The PDK used here is IHP SG13G2 with a modified .lib file: the timing, capacitance and power values were changed, while the .lef, .gds and wire RC files are unchanged. All results below are for the modified .lib, and differ from what the original PDK gives.

**src/rtl/cpu_run_ctrl.sv**
```systemverilog
// Run controller: loads a program into instruction memory with the core held
// in reset, releases it, and detects the final fetch to stop the run.
module cpu_run_ctrl #(
    parameter int ADDR_W       = 8,
    parameter int DRAIN_CYCLES = 2,
    parameter int TIMEOUT_W    = 16
) (
    input  logic              clk,
    input  logic              rst,
    input  logic              start,
    input  logic              ld_valid,
    input  logic [31:0]       ld_data,
    input  logic              ld_last,
    output logic              ld_ready,
    output logic              imem_we,
    output logic [ADDR_W-1:0] imem_waddr,
    output logic [31:0]       imem_wdata,
    output logic              cpu_rst,
    input  logic [31:0]       pc,
    input  logic [31:0]       ins,
    output logic              busy,
    output logic              done,
    output logic              err,
    output logic [ADDR_W:0]   word_count
);

    localparam logic [2:0] S_IDLE    = 3'd0;
    localparam logic [2:0] S_LOAD    = 3'd1;
    localparam logic [2:0] S_RELEASE = 3'd2;
    localparam logic [2:0] S_RUN     = 3'd3;
    localparam logic [2:0] S_DRAIN   = 3'd4;
    localparam logic [2:0] S_DONE    = 3'd5;
    localparam logic [2:0] S_ERR     = 3'd6;

    logic [2:0]           state;
    logic [ADDR_W-1:0]    last_idx;
    logic [31:0]          last_word;
    logic [TIMEOUT_W-1:0] wdog;
    logic [TIMEOUT_W-1:0] wdog_nxt;
    logic [3:0]           drain_cnt;
    logic [ADDR_W-1:0]    waddr;
    logic                 accept;
    logic                 halt_hit;

    assign waddr    = word_count[ADDR_W-1:0];
    assign accept   = (state == S_LOAD) && ld_valid;
    assign wdog_nxt = wdog + 1'b1;

    // Full 32-bit compare: any PC bit above the program window blocks a match.
    assign halt_hit = (pc == {{(30-ADDR_W){1'b0}}, last_idx, 2'b00})
                   && (ins == last_word);

    assign ld_ready = (state == S_LOAD);
    assign cpu_rst  = !((state == S_RUN) || (state == S_DRAIN));
    assign busy     = (state == S_LOAD) || (state == S_RELEASE)
                   || (state == S_RUN)  || (state == S_DRAIN);
    assign done     = (state == S_DONE);
    assign err      = (state == S_ERR);

    always_ff @(posedge clk or posedge rst) begin
        if (rst) begin
            state      <= S_IDLE;
            word_count <= '0;
            imem_we    <= 1'b0;
            imem_waddr <= '0;
            imem_wdata <= '0;
            last_idx   <= '0;
            last_word  <= '0;
            wdog       <= '0;
            drain_cnt  <= '0;
        end else begin
            imem_we <= accept;
            if (accept) begin
                imem_waddr <= waddr;
                imem_wdata <= ld_data;
                last_idx   <= waddr;
                last_word  <= ld_data;
                word_count <= word_count + 1'b1;
            end
            unique case (state)
                S_IDLE, S_DONE, S_ERR: begin
                    if (start) begin
                        state      <= S_LOAD;
                        word_count <= '0;
                        wdog       <= '0;
                        drain_cnt  <= '0;
                        last_idx   <= '0;
                        last_word  <= '0;
                    end
                end
                S_LOAD: begin
                    if (accept) begin
                        if (ld_last)
                            state <= S_RELEASE;
                        else if (&waddr)
                            state <= S_ERR;
                    end
                end
                S_RELEASE: state <= S_RUN;
                S_RUN: begin
                    wdog <= wdog_nxt;
                    if (halt_hit) begin
                        state     <= S_DRAIN;
                        drain_cnt <= 4'(DRAIN_CYCLES - 1);
                    end else if (&wdog_nxt) begin
                        state <= S_ERR;
                    end
                end
                S_DRAIN: begin
                    if (drain_cnt == 4'd0)
                        state <= S_DONE;
                    else
                        drain_cnt <= drain_cnt - 4'd1;
                end
                default: state <= S_IDLE;
            endcase
        end
    end

endmodule

```
**config.mk**
```make
export PLATFORM = ihp-sg13g2
export DESIGN_NAME = cpu_run_ctrl
export DESIGN_NICKNAME = d
export VERILOG_FILES = /design/src/rtl/cpu_run_ctrl.sv
export SDC_FILE = /design/constraint.sdc
export NUM_CORES = 1
export LEC_CHECK = 0
export ABC_AREA = 1
export BUFFER_PORTS_ARGS = -buffer_cell sg13g2_buf_2
export CAP_MARGIN = 10
export CORE_AREA = 18 18 191 194
export DETAILED_ROUTE_END_ITERATION = 16
export DIE_AREA = 0 0 209 212
export LIB_FILES = /design/modified/sg13g2_stdcell_typ_1p20V_25C.lib
export PLACE_DENSITY = 0.63
export SLEW_MARGIN = 20
export SYNTH_ARGS = -nofsm -noshare
export SYNTH_HDL_FRONTEND = slang
export SYNTH_SLANG_ARGS = --single-unit
```
**constraint.sdc**
```tcl
create_clock -name clk -period 4.75 [get_ports clk]
set_clock_uncertainty 0.15 [all_clocks]
set_input_delay 0.2375 -clock clk [delete_from_list [all_inputs] [get_ports clk]]
set_output_delay 0.2375 -clock clk [all_outputs]
set_load 0.02 [all_outputs]
```
**ihp-sg13g2_excerpts/config.mk**
```make
# Some lines of ihp-sg13g2/config.mk
# A value set with ?= is a default, which the design's own settings replace.
export DONT_USE_CELLS += \
sg13g2_lgcp_1 \
sg13g2_sighold \
sg13g2_slgcp_1 \
sg13g2_dfrbp_2
export IO_PLACER_V ?= Metal2
export IO_PLACER_H ?= Metal3
export MIN_ROUTING_LAYER    ?= Metal2
export MAX_ROUTING_LAYER    ?= Metal5
```
**ihp-sg13g2_excerpts/tech.lef**
```lef
# Some lines of ihp-sg13g2/lef/sg13g2_tech.lef
LAYER Metal1
  TYPE ROUTING ;
  DIRECTION HORIZONTAL ;
  PITCH 0.42 ;
  WIDTH 0.16 ;
END Metal1
LAYER Metal2
  TYPE ROUTING ;
  DIRECTION VERTICAL ;
  PITCH 0.48 ;
  WIDTH 0.20 ;
END Metal2
LAYER Metal3
  TYPE ROUTING ;
  DIRECTION HORIZONTAL ;
  PITCH 0.42 ;
  WIDTH 0.20 ;
END Metal3
LAYER Metal4
  TYPE ROUTING ;
  DIRECTION VERTICAL ;
  PITCH 0.48 ;
  WIDTH 0.20 ;
END Metal4
LAYER Metal5
  TYPE ROUTING ;
  DIRECTION HORIZONTAL ;
  PITCH 0.42 ;
  WIDTH 0.20 ;
END Metal5
# Some lines of ihp-sg13g2/lef/sg13g2_stdcell.lef
SITE CoreSite
  CLASS CORE ;
  SIZE 0.48 BY 3.78 ;
END CoreSite
```
**ihp-sg13g2_excerpts/setRC.tcl**
```tcl
# Some lines of ihp-sg13g2/setRC.tcl
# Resistance in kohm and capacitance in pF, per um of wire. Final timing uses extracted values instead.
set_layer_rc -layer Metal2 -resistance 2.53519E-03 -capacitance 1.69121E-04
set_layer_rc -layer Metal3 -resistance 1.54329E-03 -capacitance 1.82832E-04
set_layer_rc -layer Metal4 -resistance 6.31424E-04 -capacitance 1.66454E-04
set_layer_rc -layer Metal5 -resistance 6.84051E-04 -capacitance 8.57431E-05
set_wire_rc -signal -resistance 2.07259E-03 -capacitance 1.73072E-04
set_wire_rc -clock -resistance 2.48603E-03 -capacitance 1.44812E-04
```
**ihp-sg13g2_excerpts/modified/cells.lib**
```liberty
/* modified .lib: these are not the original PDK's values */
/* Excerpt of the modified library that the flow read. Cells: for some kinds of gate, the type with
   the most total area after synthesis of the first run. Some cells of the worst setup path after
   layout of the first run are included. Some of that path's arcs have their delay table, with only
   the index points near the path's slews and loads. Of an arc's conditions, only those that set its
   delay on the path are kept. Further tables are examples, with their first few index points only.
   Other cells, attributes and tables are omitted. */
/* /design/modified/sg13g2_stdcell_typ_1p20V_25C.lib (modified) */
library (sg13g2_stdcell_typ_1p20V_25C) {
  delay_model : table_lookup;
  capacitive_load_unit (1,pf);
  leakage_power_unit : "1pW";
  time_unit : "1ns";
  voltage_unit : "1V";
  input_threshold_pct_fall : 50;
  input_threshold_pct_rise : 50;
  nom_voltage : 1.2;
  output_threshold_pct_fall : 50;
  output_threshold_pct_rise : 50;
  slew_lower_threshold_pct_fall : 20;
  slew_lower_threshold_pct_rise : 20;
  slew_upper_threshold_pct_fall : 80;
  slew_upper_threshold_pct_rise : 80;
  power_lut_template (POWER_7x7ds1) {
    variable_1 : input_transition_time;
    variable_2 : total_output_net_capacitance;
  }
  lu_table_template (TIMING_DELAY_7x7ds1) {
    variable_1 : input_net_transition;
    variable_2 : total_output_net_capacitance;
  }
  power_lut_template (passive_POWER_7x1ds1) {
    variable_1 : input_transition_time;
  }
  cell (sg13g2_a21oi_1) {
    area : 9.072;
    cell_leakage_power : 154.544;
    pin (Y) {
      direction : "output";
      function : "!((A1*A2)+B1)";
      timing () {
        related_pin : "B1";
        timing_sense : negative_unate;
        timing_type : combinational;
        when : "(A1 * !A2)";
        cell_fall (TIMING_DELAY_7x7ds1) {
          index_1 ("0.0966, 0.174");
          index_2 ("0.001, 0.0234");
          values ( \
            "0.0757634, 0.2073", \
            "0.0957049, 0.266633" \
          );
        }
      }
      internal_power () {
        related_pin : "B1";
        rise_power (POWER_7x7ds1) {
          index_1 ("0.0186, 0.0966");
          index_2 ("0.001, 0.0234");
          values ( \
            "0.00341741, 0.00409925", \
            "0.00332683, 0.00372002" \
          );
        }
      }
    }
    pin (A1) {
      direction : "input";
      capacitance : 0.00397837;
    }
    pin (A2) {
      direction : "input";
      capacitance : 0.00402533;
    }
    pin (B1) {
      direction : "input";
      capacitance : 0.00379934;
    }
  }
  cell (sg13g2_and2_1) {
    area : 9.072;
    cell_leakage_power : 176.141;
    pin (X) {
      direction : "output";
      function : "(A*B)";
      timing () {
        related_pin : "A";
        timing_sense : positive_unate;
        timing_type : combinational;
        cell_rise (TIMING_DELAY_7x7ds1) {
          index_1 ("0.0186, 0.0966");
          index_2 ("0.001, 0.0234");
          values ( \
            "0.0808829, 0.1648", \
            "0.120154, 0.205259" \
          );
        }
      }
    }
    pin (A) {
      direction : "input";
      capacitance : 0.0022883;
    }
    pin (B) {
      direction : "input";
      capacitance : 0.00228251;
    }
  }
  cell (sg13g2_buf_1) {
    area : 7.2576;
    cell_leakage_power : 126.865;
    pin (X) {
      direction : "output";
      function : "A";
      timing () {
        related_pin : "A";
        timing_sense : positive_unate;
        timing_type : combinational;
        cell_fall (TIMING_DELAY_7x7ds1) {
          index_1 ("0.0186, 0.0966, 0.174, 0.3294, 0.6408");
          index_2 ("0.0234, 0.039");
          values ( \
            "0.112207, 0.148485", \
            "0.147821, 0.184168", \
            "0.170003, 0.206463", \
            "0.202373, 0.238734", \
            "0.246763, 0.283161" \
          );
        }
      }
    }
    pin (A) {
      direction : "input";
      capacitance : 0.00269343;
    }
  }
  cell (sg13g2_dfrbpq_1) {
    area : 48.9888;
    cell_leakage_power : 653.46;
    pin (Q) {
      direction : "output";
      function : "IQ";
      timing () {
        related_pin : "CLK";
        timing_sense : non_unate;
        timing_type : rising_edge;
        cell_rise (TIMING_DELAY_7x7ds1) {
          index_1 ("0.0186, 0.0966");
          index_2 ("0.0234, 0.039, 0.0648");
          values ( \
            "0.274729, 0.328441, 0.41756", \
            "0.32203, 0.375886, 0.464561" \
          );
        }
      }
    }
    pin (CLK) {
      direction : "input";
      capacitance : 0.00271429;
      internal_power () {
        rise_power (passive_POWER_7x1ds1) {
          index_1 ("0.0186, 0.0966, 0.174");
          values ( \
            "0.0118201, 0.0114067, 0.011435" \
          );
        }
      }
    }
    pin (D) {
      direction : "input";
      capacitance : 0.00139123;
    }
    pin (RESET_B) {
      direction : "input";
      capacitance : 0.00498493;
    }
    ff (IQ,IQN) {
      clear : "RESET_B'";
      clocked_on : "CLK";
      next_state : "D";
    }
  }
  cell (sg13g2_inv_1) {
    area : 5.4432;
    cell_leakage_power : 98.285;
    pin (Y) {
      direction : "output";
      function : "!(A)";
    }
    pin (A) {
      direction : "input";
      capacitance : 0.00372769;
    }
  }
  cell (sg13g2_inv_2) {
    area : 7.2576;
    pin (Y) {
      direction : "output";
      function : "!(A)";
      timing () {
        related_pin : "A";
        timing_sense : negative_unate;
        timing_type : combinational;
        cell_fall (TIMING_DELAY_7x7ds1) {
          index_1 ("0.0966, 0.174");
          index_2 ("0.001, 0.0468");
          values ( \
            "0.0516693, 0.177046", \
            "0.0648729, 0.228297" \
          );
        }
      }
    }
    pin (A) {
      direction : "input";
      capacitance : 0.00737734;
    }
  }
  cell (sg13g2_nand2_1) {
    area : 7.2576;
    cell_leakage_power : 97.4947;
    pin (Y) {
      direction : "output";
      function : "!(A*B)";
      timing () {
        related_pin : "A";
        timing_sense : negative_unate;
        timing_type : combinational;
        cell_fall (TIMING_DELAY_7x7ds1) {
          index_1 ("0.0966, 0.174");
          index_2 ("0.039, 0.0648");
          values ( \
            "0.37749, 0.550358", \
            "0.443112, 0.618951" \
          );
        }
      }
    }
    pin (A) {
      direction : "input";
      capacitance : 0.00308795;
    }
    pin (B) {
      direction : "input";
      capacitance : 0.00318659;
    }
  }
  cell (sg13g2_nor2_1) {
    area : 7.2576;
    cell_leakage_power : 121.898;
    pin (Y) {
      direction : "output";
      function : "!(A+B)";
      internal_power () {
        related_pin : "B";
        rise_power (POWER_7x7ds1) {
          index_1 ("0.0186, 0.0966");
          index_2 ("0.001, 0.0234, 0.039");
          values ( \
            "0.00244761, 0.00290542, 0.00290816", \
            "0.00235621, 0.00262787, 0.00266679" \
          );
        }
      }
    }
    pin (A) {
      direction : "input";
      capacitance : 0.00294946;
    }
    pin (B) {
      direction : "input";
      capacitance : 0.00283149;
    }
  }
  cell (sg13g2_nor2b_1) {
    area : 9.072;
    pin (Y) {
      direction : "output";
      function : "!(A+!B_N)";
      timing () {
        related_pin : "A";
        timing_sense : negative_unate;
        timing_type : combinational;
        cell_rise (TIMING_DELAY_7x7ds1) {
          index_1 ("0.0186, 0.0966");
          index_2 ("0.001, 0.0234, 0.039");
          values ( \
            "0.0374413, 0.178173, 0.273751", \
            "0.0617493, 0.215562, 0.311262" \
          );
        }
      }
    }
    pin (A) {
      direction : "input";
      capacitance : 0.00283578;
    }
    pin (B_N) {
      direction : "input";
      capacitance : 0.00219795;
    }
  }
  cell (sg13g2_nor3_2) {
    area : 16.3296;
    pin (Y) {
      direction : "output";
      function : "!(A+B+C)";
      timing () {
        related_pin : "C";
        timing_sense : negative_unate;
        timing_type : combinational;
        cell_rise (TIMING_DELAY_7x7ds1) {
          index_1 ("0.0186, 0.0966, 0.174");
          index_2 ("0.001, 0.0468");
          values ( \
            "0.0490758, 0.268738", \
            "0.073699, 0.299809", \
            "0.0888186, 0.332255" \
          );
        }
      }
    }
    pin (A) {
      direction : "input";
      capacitance : 0.0055869;
    }
    pin (B) {
      direction : "input";
      capacitance : 0.00557925;
    }
    pin (C) {
      direction : "input";
      capacitance : 0.00540469;
    }
  }
  cell (sg13g2_o21ai_1) {
    area : 9.072;
    cell_leakage_power : 117.775;
    pin (Y) {
      direction : "output";
      function : "!((A1+A2)*B1)";
      timing () {
        related_pin : "A1";
        timing_sense : negative_unate;
        timing_type : combinational;
        cell_rise (TIMING_DELAY_7x7ds1) {
          index_1 ("0.0186, 0.0966, 0.174");
          index_2 ("0.001, 0.0234");
          values ( \
            "0.113631, 0.380166", \
            "0.162092, 0.435254", \
            "0.193603, 0.4824" \
          );
        }
      }
    }
    pin (A1) {
      direction : "input";
      capacitance : 0.00438302;
    }
    pin (A2) {
      direction : "input";
      capacitance : 0.00434278;
    }
    pin (B1) {
      direction : "input";
      capacitance : 0.00417252;
    }
  }
  cell (sg13g2_xor2_1) {
    area : 14.5152;
    cell_leakage_power : 232.869;
    pin (X) {
      direction : "output";
      function : "(A^B)";
      timing () {
        related_pin : "A";
        timing_sense : non_unate;
        timing_type : combinational;
        cell_rise (TIMING_DELAY_7x7ds1) {
          index_1 ("0.0186, 0.0966, 0.174");
          index_2 ("0.001, 0.0234, 0.039");
          values ( \
            "0.0798676, 0.259307, 0.382205", \
            "0.118782, 0.304323, 0.427621", \
            "0.142596, 0.342217, 0.466547" \
          );
        }
      }
    }
    pin (A) {
      direction : "input";
      capacitance : 0.00654961;
    }
    pin (B) {
      direction : "input";
      capacitance : 0.0058546;
    }
  }
}
```
(results with the modified .lib)
Word level (Yosys, flattened, before mapping)
Index checks and enable logic that the tools add are counted.

word-level totals
  output and inout bits = 55
  bits of input ports = 101
  bits in read-only memories = 0
  memories = 0
  register bits = 113
  logic and storage cells = 67
  latch bits = 0
  bits in writable memories = 0

operators by class
  equal/unequal tests = 15
  shift operators = 0
  multiply operators = 0
  add/sub/neg operators = 3
  reductions and logical operators = 17
  order comparisons = 0
  bitwise gates (word level) = 0
  div/mod/pow operators = 0
  mux-type cells = 23

operator list
  operator               number
  $mux 32                3
  $eq 32x10->1           1
  $eq 32x32->1           1
  $pmux 16 s2            1
  $mux 9                 3
  $mux 8                 3
  $mux 3                 7
  $add 16x1->16 const B  1
  $mux 16                1
  $reduce_and 16->1      1
  $pmux 3 s5             1
  $mux 4                 3
  $pmux 4 s3             1
  $add 9x1->9 const B    1
  $eq 3x3->1 const B     3
  $reduce_and 8->1       1
  $eq 3x2->1 const B     2
  $ne 2x2->1 const B     3
  $ne 3x2->1 const B     2
  $reduce_and 5->1       1
  $logic_not 4->1        1
  $logic_or 1x1->1       4
  $ne 2x1->1 const B     2
  $reduce_and 4->1       1
  9 further kinds        10

Logic depth before layout (Yosys ltp)
Gate-level depths: netlist of the first run.

  depth after elaboration = 5
  mapped depth = 14
  mapped depth without buffers = 14

Worst setup path after synthesis of the first run
No wires, ideal clock.

  path kind = register to register
  start = register state[0]
  end = register word_count[7]
  clock period less this slack = 1.822 ns
  data required time = 4.438 ns
  path slack = 2.928 ns
  buffers on the path = 1
  data arrival time = 1.510 ns
  stages on the path, launching flop included = 12
  setup time = 0.162 ns
  path through = dfrbpq_1 inv_2 nor3_2 nand2_1 buf_2 nor2_2 nand2_1 nor2_1 nand2_1 nor2_1 nor2_1 nor3_1

between the ends
  cells in the longest elaborated chain, start to end = 5
  elaborated cells between the ends (all ways) = 9
  those cells by class = 3 x eq/ne; 3 x mux; 3 x reduce/logical

RTL lines
  item                    RTL line  source
  from (decl)             35        logic [2:0] state;
  from (signal assigned)  62        state <= S_IDLE;
  from (signal assigned)  83        state <= S_LOAD;
  from (signal assigned)  94        state <= S_RELEASE;
  $eq 3x1->1 *            --
  named net ld_ready      14        output logic ld_ready,
  $logic_and 1x1->1 *     46        assign accept = (state == S_LOAD) && ld_valid;
  $mux 9 *                73        if (accept) begin
  $mux 9                  82        if (start) begin
  $mux 9 *                80        unique case (state)
  to (signal assigned)    78        word_count <= word_count + 1'b1;
  to (decl)               24        output logic [ADDR_W:0] word_count

Mark *: on every way through the listed nets, which the timed path passes. The rest lies on a longest branch.
A chain may end at the register's enable or synchronous reset.

Worst setup path after layout of the first run
  start = register state[0]
  end = register last_word[26]

between the ends
  cells in the longest elaborated chain, start to end = 5
  elaborated cells between the ends (all ways) = 9
  those cells by class = 3 x eq/ne; 3 x mux; 3 x reduce/logical

RTL lines
  item                  RTL line  source
  $eq 3x1->1            46
  $logic_and 1x1->1     46
  $mux 32               73
  $mux 32               82
  $mux 32 *             80
  to (signal assigned)  77        last_word <= ld_data;
  to (decl)             37        logic [31:0] last_word;

Every way passes the cells marked *; elsewhere a longest branch is shown, timed or not.

Cells and area after synthesis of the first run, for the excerpt's cell types
instances and area
  cell              number  area (µm²)
  dfrbpq_1          113     5535.7
  nor2_1            155     1124.9
  a21oi_1           96      870.9
  nor2b_1           87      789.3
  inv_1             97      528.0
  nand2_1           33      239.5
  xor2_1            15      217.7
  buf_1             21      152.4
  and2_1            9       81.6
  nor3_2            4       65.3
  inv_2             5       36.3
  o21ai_1           1       9.1
  other types (10)  65      674.7
  total             701     10325.4

Worst setup path after layout of the first run, arc by arc
With extracted wires. A load is pins plus wire; the timer also models wire resistance, so a delay can differ from the table's value at that load.

start of the path
  path kind = register to register
  launch clock arrival = 0.4079 ns

arcs
  cell      arc     transitions  wire delay to the input (ns)  input slew (ns)  fanout  load capacitance (pF)  cell delay (ns)  arrival at the output (ns)
  dfrbpq_1  CLK->Q  rise->rise   0.0000                        0.0261           4       0.0236                 0.2798           0.6877
  inv_2     A->Y    rise->fall   0.0003                        0.1262           5       0.0253                 0.1308           0.8188
  nor3_2    C->Y    fall->rise   0.0002                        0.0988           4       0.0201                 0.1687           0.9878
  nand2_1   A->Y    rise->fall   0.0002                        0.1720           8       0.0404                 0.4507           1.4386
  buf_1     A->X    fall->fall   0.0010                        0.4012           7       0.0351                 0.2395           1.6790
  buf_1     A->X    fall->fall   0.0009                        0.1220           8       0.0366                 0.1855           1.8654
  buf_1     A->X    fall->fall   0.0007                        0.1239           6       0.0298                 0.1704           2.0364
  buf_1     A->X    fall->fall   0.0004                        0.1027           6       0.0259                 0.1553           2.1921
  buf_1     A->X    fall->fall   0.0002                        0.0902           6       0.0256                 0.1499           2.3422
  nor2b_1   A->Y    fall->rise   0.0001                        0.0891           2       0.0091                 0.1145           2.4568
  a21oi_1   B1->Y   rise->fall   0.0001                        0.1057           1       0.0030                 0.0903           2.5472
  nor2_1    B->Y    fall->rise   0.0000                        0.0848           1       0.0033                 0.0739           2.6211

end of the path
  data arrival time = 2.6211 ns
  data required time = 4.8552 ns
  path slack = 2.2341 ns

(results with the modified .lib)
==> results.yml, run 1 <==
power:
  p_leak_uw: 1.07
  ir_drop_mv: 3.79
  p_per_area_nw_per_um2: 318
worst_hold_path:
  min_delay_worst_endpoint: "last_word[8]"
  worstHoldStart: "ld_data[8]"
  min_path_cells: 4
  worstHoldPathType: "input pin to flip-flop"
floorplan:
  core_sq_um: 30000
  die-area_sq_um: 44300
  dieWidth_microns: 209
  fp-row-count: 46
  start_util_pct: 34.5
  die_y_microns: 212
  pin_count: 156
  taps: 0
setup_path:
  crit_top_cell: "buf_1"
  worstSetupEndpointType: "flip-flop"
  cp_cell_sequence: "inv_2 -> nor3_2 -> nand2_1 -> buf_1 -> buf_1 -> buf_1 -> buf_1 -> buf_1 -> nor2b_1 -> a21oi_1 -> nor2_1"
  critical-path-top-delay-family: "buffers and inverters"
  crit_buf_inv: 6
  path_class: "flip-flop to flip-flop"
  rrSetupSlack_ns: 2.23
  crit_path_start_kind: "flip-flop"
  slowest_stage: "nand2_1"
  critPathRequiredTime_ns: 4.86
  critical_path.max_fanout: 8
  reg2reg_to: "last_word[26]"
  worstPathArrival_ns: 2.62
  cp.depth: 11
  rr_startpoint: "state[0]"
  reg2reg_depth: 11
  max_stage_delay_ns: 0.45
synth:
  ys_seq_area_share_pct: 53.6
  synth_cell_type_count: 22
  yosysTopAreaCellShare_pct: 53.6
  syn-num-nets: 802
  synth-seq-cells: 113
  synthCells: 701
  ys_top_cells_by_area: "dfrbpq_1, nor2_1, a21oi_1, nor2b_1, inv_1"
  yosys_warnings: 1
  synth_area_leader_cell: "dfrbpq_1"
  synthFlopType: "dfrbpq_1"
  synth_area_sq_um: 10300
  syn_avg_cell_area_sq_um: 14.7
clocking:
  clockBufferDepth: 3
  clkTransAtPathRegs_ns: 0.03
  clock_sinks: 113
  clk_latency_ns: 0.41
  numCtsBuffers: 49
  cts_setup_buffers: 0
  cts_resized: 0
  cts_tree: "done"
  cts-root-buf: "buf_8"
  cts_htree_levels: 5
cells_and_area:
  num_antenna_cells: 0
  fin_nets: 1058
  layout-drive-gt1-share_pct: 23.6
  area_delta_synth_final_pct: 35.0
sta:
  rsz0062_at_grt: "false"
  final.period_utilization_pct: 53.0
  finalHoldViolations: 0
  period_needed_ns: 2.52
  drv_fanout: 1
  timing.fmax_mhz: 397
  setup_viol_count_final: 0
  postLayoutSetupSlackWorst_ns: 2.23
  worstMarginPinSlew_ns: 0.602
  finalSetupTns_ns: 0
  final_max_slew_viol_count: 0
  relSlewSlack_pct: 76.0
place:
  gp_routability_congestion: 0.577
  dp.final_hpwl_microns: 18200
  pre_cts_slack_ns: 2.24
  numPortBuffers: 155
global_route:
  grt_pass1_vias: 5444
  grt_usage_pct: 7.10
  grt_max_degree: 17
  overflow: 0
  antenna_found_initial: 0
  grt_pass1_wl_microns: 35900
route:
  drc: 0
  routed_wl_microns: 23200
  vias: 5093
  first_pass_iters: 4
  viasPerCell: 5.25
  wl_per_cell_microns: 23.9
  drtIter0Drc: 159
  ant_nets: 0
status:
  failed_checks: "max-fanout violations"
  status: "complete, but fails checks"
run:
  max_cap_viol_count: 0
[report_power, final]
part,internal (uW),switching (uW)
clock network,1150,424
logic,399,523
registers,1800,133
[state kept, by name, summed over array words and instances, names as in the netlist]
name and count:
last_word 32, last_idx 8, imem_waddr 8, state 3
wdog 16, drain_cnt 4, imem_we 1, imem_wdata 32
word_count 9
[synth_stat cells, types with 4 or more instances]
cell	number
a21oi_1	96
a22oi_1	8
and2_1	9
buf_1	21
dfrbpq_1	113
inv_1	97
inv_2	5
nand2_1	33
nand2_2	4
nor2_1	155
nor2_2	7
nor2b_1	87
nor2b_2	4
nor3_1	30
nor3_2	4
nor4_1	4
xor2_1	15
[through the flow]
| step | power, uW | util (%) | std cells | cell area, sq um | hold WS (ns) |
|---|---|---|---|---|---|
| CTS | 4460 | 46.5 | 970 | 13900 | 0.00123 |
| global route | 4630 | 46.5 | 970 | 13900 | 0.0145 |
| floorplan | 2540 | - | 701 | 10300 | 0.214 |
| global placement | 2840 | 39.7 | 880 | 11900 | 0.227 |
| detailed placement | 2860 | 39.7 | 880 | 11900 | 0.226 |
| finish | 4430 | 46.5 | 970 | 13900 | 0.00902 |
[what timing repair did]
action,4_1_cts,5_1_grt
hold buffers,26,0
setup endpoints to repair,0,0
hold endpoints to repair,35,0
[worst max path at each step]
stage | startpoint | end
2_1_floorplan | rst | drain_cnt[0]
3_3_place_gp | state[0] | imem_wdata[29]
3_5_place_dp | state[0] | last_word[26]
4_1_cts | state[0] | last_word[26]
5_1_grt | state[1] | drain_cnt[1]
6_report | state[0] | last_word[26]
[kinds of logic (layout without fill, tap and decap cells)]
family | count (synthesis) | count (layout) | share of synthesized area, %
and+or+nand+nor | 341 | 341 | 27.5
buffers and inverters | 124 | 393 | 7.03
DFF | 113 | 113 | 53.6
AOI/OAI and AO/OA | 105 | 105 | 9.36
xor gates and xnor gates | 18 | 18 | 2.53
[metal layers]
| layer | global-route usage [%] | vias to the layer above | wire length [microns] |
|---|---|---|---|
| Metal1 | - | 2812 | - |
| Metal2 | 16.7 | 2244 | 12200 |
| Metal3 | 11.9 | 37 | 10500 |
| Metal4 | 0.403 | 0 | 392 |
| Metal5 | 0 | - | 0 |
[area by class of cell]
class | instances | area [sq um]
flip-flops and latches | 113 | 5540
multi-input cells | 464 | 4060
fillers | 1835 | 16000
clock buffers | 64 | 1610
repair buffers | 227 | 2160
inverters | 102 | 564
[placed cells by master (no fill, tap or decap)]
master         netlist  routed
nor4_1               4       4
nor3_1              30      30
nor2b_1             87      87
and2_1               9       9
nor4_2               1       1
a21oi_1             96      96
nand3_1              3       3
buf_2                1     155
o21ai_1              1       1
dfrbpq_1           113     113
nor3_2               4       4
nor2b_2              4       4
buf_1               21      61
inv_2                5       5
dlygate4sd3_1        0      26
xnor2_1              3       3
a22oi_1              8       8
buf_16               0      16
buf_8                0      33
nand2_1             33      33
xor2_1              15      15
nand2_2              4       4
nor2_1             155     155
inv_1               97      97
nor2_2               7       7
[worst reg2reg max path, delay by kind of cell (launching register included)]
| family | cells | stage delay (ns) |
|---|---|---|
| compound gates | 1 | 0.09 |
| buf+inv | 6 | 1.04 |
| flops | 1 | 0.28 |
| simple gates | 4 | 0.80 |
Power figures use the tool's default switching activity.
==> inputs of run 2 (changes only) <==
ABC_AREA = 0   (was 1)
CORE_AREA = 18 18 188 191   (was 18 18 191 194)
DIE_AREA = 0 0 206 209   (was 0 0 209 212)
PLACE_DENSITY = 0.65   (was 0.63)
clock period = 2.25 ns   (was 4.75 ns; I/O delays follow)
(results with the modified .lib)
==> results.yml, run 2 <==
power:
  ir_drop_mv: 18.8
  p_int_uw: 7280
  p_clk_share_pct: 34.1
  swShare_pct: 24.9
  p_leak_uw: 1.01
  power.share.combinational_pct: 22.9
  seq_power_share_pct: 43.0
  p_switching_uw: 2410
  p_per_area_nw_per_um2: 700
synth:
  syn_avg_cell_area_sq_um: 16.8
  synth-seq-cells: 113
  synth_commonest_cells: "dfrbpq_1, nand2_1, o21ai_1"
  yosys_warnings: 1
  synth_cell_type_count: 33
  synth_most_common_cell: "dfrbpq_1"
  ys_seq_area_share_pct: 56.0
  syn-num-nets: 690
  ys_top_cells_by_area: "dfrbpq_1, nand2_1, o21ai_1, xor2_1, a21oi_1"
  yosysTopAreaCellShare_pct: 56.0
  synth_area_leader_cell: "dfrbpq_1"
  synthFlopType: "dfrbpq_1"
  synth_area_sq_um: 9890
  synthCells: 589
clocking:
  clk_latency_ns: 0.40
  cts_tree: "done"
  clockBufferDepth: 3
  cts-root-buf: "buf_8"
  cts_htree_levels: 5
  clkTransAtPathRegs_ns: 0.03
  numCtsBuffers: 49
  clock_sinks: 113
sta:
  timing.fmax_mhz: 484
  setup_viol_count_final: 0
  worstMarginPinSlew_ns: 0.416
  final_max_slew_viol_count: 0
  postLayoutSetupSlackWorst_ns: 0.182
  relSlewSlack_pct: 83.4
  finalHoldViolations: 0
  period_needed_ns: 2.07
  final.period_utilization_pct: 91.9
  finalSetupTns_ns: 0
  drv_fanout: 1
cells_and_area:
  num_antenna_cells: 0
  layout_commonest_cell: "buf_2"
  final_cells: 891
  area_delta_synth_final_pct: 40.1
  layout-drive-gt1-share_pct: 25.5
  top_regs: "imem_wdata: 32 flops, last_word: 32 flops, wdog: 16 flops"
  post-route-util_pct: 48.1
  fin_nets: 979
  layout_common_cells: "buf_2, dfrbpq_1, nand2_1, buf_1, o21ai_1"
  final_area_sq_um: 13900
place:
  pre_cts_slack_ns: 0.0855
  placed_cell_area_sq_um: 11700
  place_inst: 791
  dp.final_hpwl_microns: 18600
  numPortBuffers: 155
  gp_routability_congestion: 0.499
route:
  viasPerCell: 5.55
  ant_nets: 0
  routed_wl_microns: 23900
  wl_per_cell_microns: 26.9
  wl_metal2_microns: 13200
  wl_metal3_microns: 10300
  dr.max_layer_used: "Metal4"
  vias: 4945
  first_pass_iters: 4
  wl_metal4_microns: 473
  drtIter0Drc: 236
  drc: 0
setup_path:
  crit_path_start_kind: "flip-flop"
  worstSetupEndpointType: "flip-flop"
  rr_startpoint: "state[2]"
  path_class: "flip-flop to flip-flop"
  startpoint: "state[2]"
  critical_path.max_fanout: 8
  critPathRequiredTime_ns: 2.33
  worstPathArrival_ns: 2.14
status:
  failed_checks: "max-fanout violations"
  status: "complete, but fails checks"
floorplan:
  dieWidth_microns: 206
  fp-row-count: 45
  core_sq_um: 28800
  die-area_sq_um: 43100
  pin_count: 156
  die_y_microns: 209
  taps: 0
  start_util_pct: 34.3
global_route:
  grt_usage_pct: 7.49
  overflow: 0
  grt_max_degree: 17
  grt_pass1_vias: 5321
  antenna_found_initial: 0
  grt_pass1_wl_microns: 36600
worst_hold_path:
  worstHoldPathType: "input pin to flip-flop"
  worstHoldStart: "ld_last"
run:
  max_cap_viol_count: 0
run 2: changes by cell type after synthesis, sizes merged, moves of 11 or more:
cell	previous run	this run
nor3	34	9
nand2	37	103
buf	22	34
xnor2	3	15
inv	102	50
nor2	162	28
nand4	0	12
a21oi	96	54
xor2	15	43
nor4	5	16
o21ai	1	73
nor2b	91	5
run 2: logic make-up (layout without fill, tap and decap cells):
kind of cell / Yosys count / count (layout) / share of synthesized area (%)
compound gates: 134 / 134 / 12.6
xor+xnor: 58 / 58 / 8.52
buf+inv: 84 / 386 / 5.60
flops: 113 / 113 / 56.0
mux: 1 / 1 / 0.184
simple gates: 199 / 199 / 17.2
run 2: layout make-up:
cell class	instances	area (sq um)
Sequential cell	113	5540
Clock buffer	64	1610
Inverter	50	279
Fill cell	1681	15000
Timing Repair Buffer	272	2620
Multi-Input combinational cell	392	3800
run 2: what timing repair did:
item,in CTS,in global routing
resized for setup,0,2
hold buffers,34,0
setup buffers,0,2
hold endpoints to repair,67,0
setup endpoints to repair,0,6
run 2: routing by layer:
layer / track usage (%) / up-vias
Metal1: - / 2634
Metal2: 18.7 / 2247
Metal3: 11.9 / 64
Metal4: 0 / 0
Metal5: 0 / -
run 2: final timing paths:
path,endpoint,slack [ns],cells past startpoint
min,state[2],0.09,6
max,wdog[12],0.18,8
max reg2reg,wdog[12],0.18,8
min reg2reg,wdog[15],0.28,1
min in group asynchronous,imem_waddr[6],0.34,3
max in group asynchronous,imem_wdata[19],1.02,5
run 2: critical path, stage by stage (launching register included):
cell and delay [ns]:
dfrbpq_1 0.22, buf_1 0.15, buf_1 0.18, nor2b_1 0.17, a21oi_1 0.16, mux2_1 0.27
buf_1 0.20, o21ai_1 0.25, o21ai_1 0.15
run 2: stage by stage:
stage          hold WS (ns)  total power (uW)
2_1_floorplan         0.159              5550
3_3_place_gp          0.248              6350
3_5_place_dp          0.248              6380
4_1_cts              0.0701              9740
5_1_grt              0.0897             10100
6_report             0.0876              9690
run 2: power groups by stage:
stage	registers, uW	logic (uW)	clock network [uW]
global placement	4180	2170	0
CTS	4160	2250	3330
global route	4220	2450	3450
finish	4160	2220	3300
detailed placement	4180	2200	0
floorplan	4330	1220	0
==> inputs of run 3 (changes only) <==
CELL_PAD_IN_SITES_DETAIL_PLACEMENT = 0   (was not set)
CELL_PAD_IN_SITES_GLOBAL_PLACEMENT = 2   (was not set)
CORE_AREA = 18 18 198 201   (was 18 18 188 191)
DIE_AREA = 0 0 216 219   (was 0 0 206 209)
PLACE_DENSITY = 0.84   (was 0.65)
SLEW_MARGIN = 15   (was 20)
(results with the modified .lib)
==> results.yml, run 3 (synthesis gave the netlist of run 2 again) <==
route:
  wl_metal3_microns: 10500
  drc: 0
  drtIter0Drc: 191
  wl_per_cell_microns: 26.8
  ant_nets: 0
  viasPerCell: 5.51
  wl_metal2_microns: 13200
  routed_wl_microns: 23700
  first_pass_iters: 4
  vias: 4886
  wl_metal4_microns: 99
floorplan:
  die-area_sq_um: 47300
  die_y_microns: 219
  taps: 0
  pin_count: 156
  start_util_pct: 30.4
  core_sq_um: 32600
  dieWidth_microns: 216
  fp-row-count: 48
clocking:
  cts_htree_levels: 5
  cts_tree: "done"
  clkTransAtPathRegs_ns: 0.03
  clockBufferDepth: 3
  cts-root-buf: "buf_8"
  clock_sinks: 113
  numCtsBuffers: 49
  clk_latency_ns: 0.41
cells_and_area:
  fin_nets: 974
  layout_commonest_cell: "buf_2"
  area_delta_synth_final_pct: 40.0
  top_regs: "imem_wdata: 32 flops, last_word: 32 flops, wdog: 16 flops"
  layout-drive-gt1-share_pct: 25.8
  final_area_sq_um: 13800
  layout_common_cells: "buf_2, dfrbpq_1, nand2_1, buf_1, o21ai_1"
  num_antenna_cells: 0
worst_hold_path:
  worstHoldPathType: "input pin to flip-flop"
sta:
  relSlewSlack_pct: 82.4
  rsz0062_at_grt: "false"
  worstMarginPinSlew_ns: 0.442
  finalSetupTns_ns: 0
  setup_viol_count_final: 0
  timing.fmax_mhz: 471
  hold_ws_ns: 0.0434
  drv_fanout: 1
  period_needed_ns: 2.12
  postLayoutSetupSlackWorst_ns: 0.127
  final.period_utilization_pct: 94.4
  finalHoldViolations: 0
  final_max_slew_viol_count: 0
place:
  gp_routability_congestion: 0.553
  numPortBuffers: 155
  pre_cts_slack_ns: 0.0388
  dp.final_hpwl_microns: 18800
  placed_cell_area_sq_um: 11700
power:
  ir_drop_mv: 8.15
  p_leak_uw: 1.23
  p_per_area_nw_per_um2: 703
setup_path:
  worstSetupEndpointType: "flip-flop"
  critical_path.max_fanout: 4
  worstPathArrival_ns: 2.19
  path_class: "flip-flop to flip-flop"
  critPathRequiredTime_ns: 2.32
  crit_path_start_kind: "flip-flop"
global_route:
  grt-busiest-layer: "Metal2"
  grt_usage_pct: 6.71
  overflow: 0
  grt.metal3_usage_pct: 10.6
  grtUsagemetal2_pct: 17.0
  grt_pass1_wl_microns: 36300
  grt_pass1_vias: 5183
  antenna_found_initial: 0
  grt_max_degree: 17
  use_metal4_pct: 0
status:
  status: "complete, but fails checks"
  failed_checks: "max-fanout violations"
run:
  max_cap_viol_count: 0
==> run 3: changes by cell type in the layout (fill, tap and decap cells not counted), sizes merged <==
cell	change
buf	-5
==> run 3: path summary, 6_finish.rpt <==
check / startpoint / end / cells after the start / slack (ns)
hold reg to reg: imem_wdata[10] / imem_wdata[10] / 2 / 0.29
min in group asynchronous: rst / last_word[30] / 3 / 0.30
setup / recovery: last_word[11] / drain_cnt[0] / 8 / 0.13
hold / removal: start / state[2] / 4 / 0.04
max in group asynchronous: rst / imem_wdata[8] / 6 / 0.99
setup reg to reg: last_word[11] / drain_cnt[0] / 8 / 0.13
==> run 3: area by class of cell <==
type                            count  area [sq um]
Fill cell                        1989         18700
Inverter                           50           279
Clock buffer                       64          1610
Timing Repair Buffer              267          2610
Sequential cell                   113          5540
Multi-Input combinational cell    392          3800
==> run 3: per-layer routing <==
layer / vias to the layer above / share of wire, %
Metal1: 2629 / -
Metal2: 2233 / 55
Metal4: 0 / 0.42
Metal3: 24 / 44
Metal5: - / 0
==> run 3: stage by stage <==
stage	power, uW	utilization [%]	std cells
CTS	9770	42.4	884
detailed placement	6400	35.8	786
finish	9730	42.5	886
global placement	6380	35.8	786
floorplan	5550	-	589
global route	10100	42.5	886
==> run 3: power by group <==
group / internal, uW / switching [uW] / total, uW
clock network: 2430 / 904 / 3330
registers: 3890 / 285 / 4170
logic: 985 / 1250 / 2230
total: 7300 / 2430 / 9730
==> run 3: critical path: stages (launching register included) <==
cell and delay (ns):
dfrbpq_1 0.23, xnor2_1 0.22, nand4_1 0.29, or4_1 0.41
nor3_2 0.12, buf_2 0.14, buf_1 0.09, o21ai_1 0.10
a22oi_1 0.17
==> run 3: timing repair <==
action,in CTS,in global routing
resized for setup,0,1
endpoints found under the hold margin,66,0
setup buffers,0,2
hold buffers,34,0
setup endpoints to repair,0,6
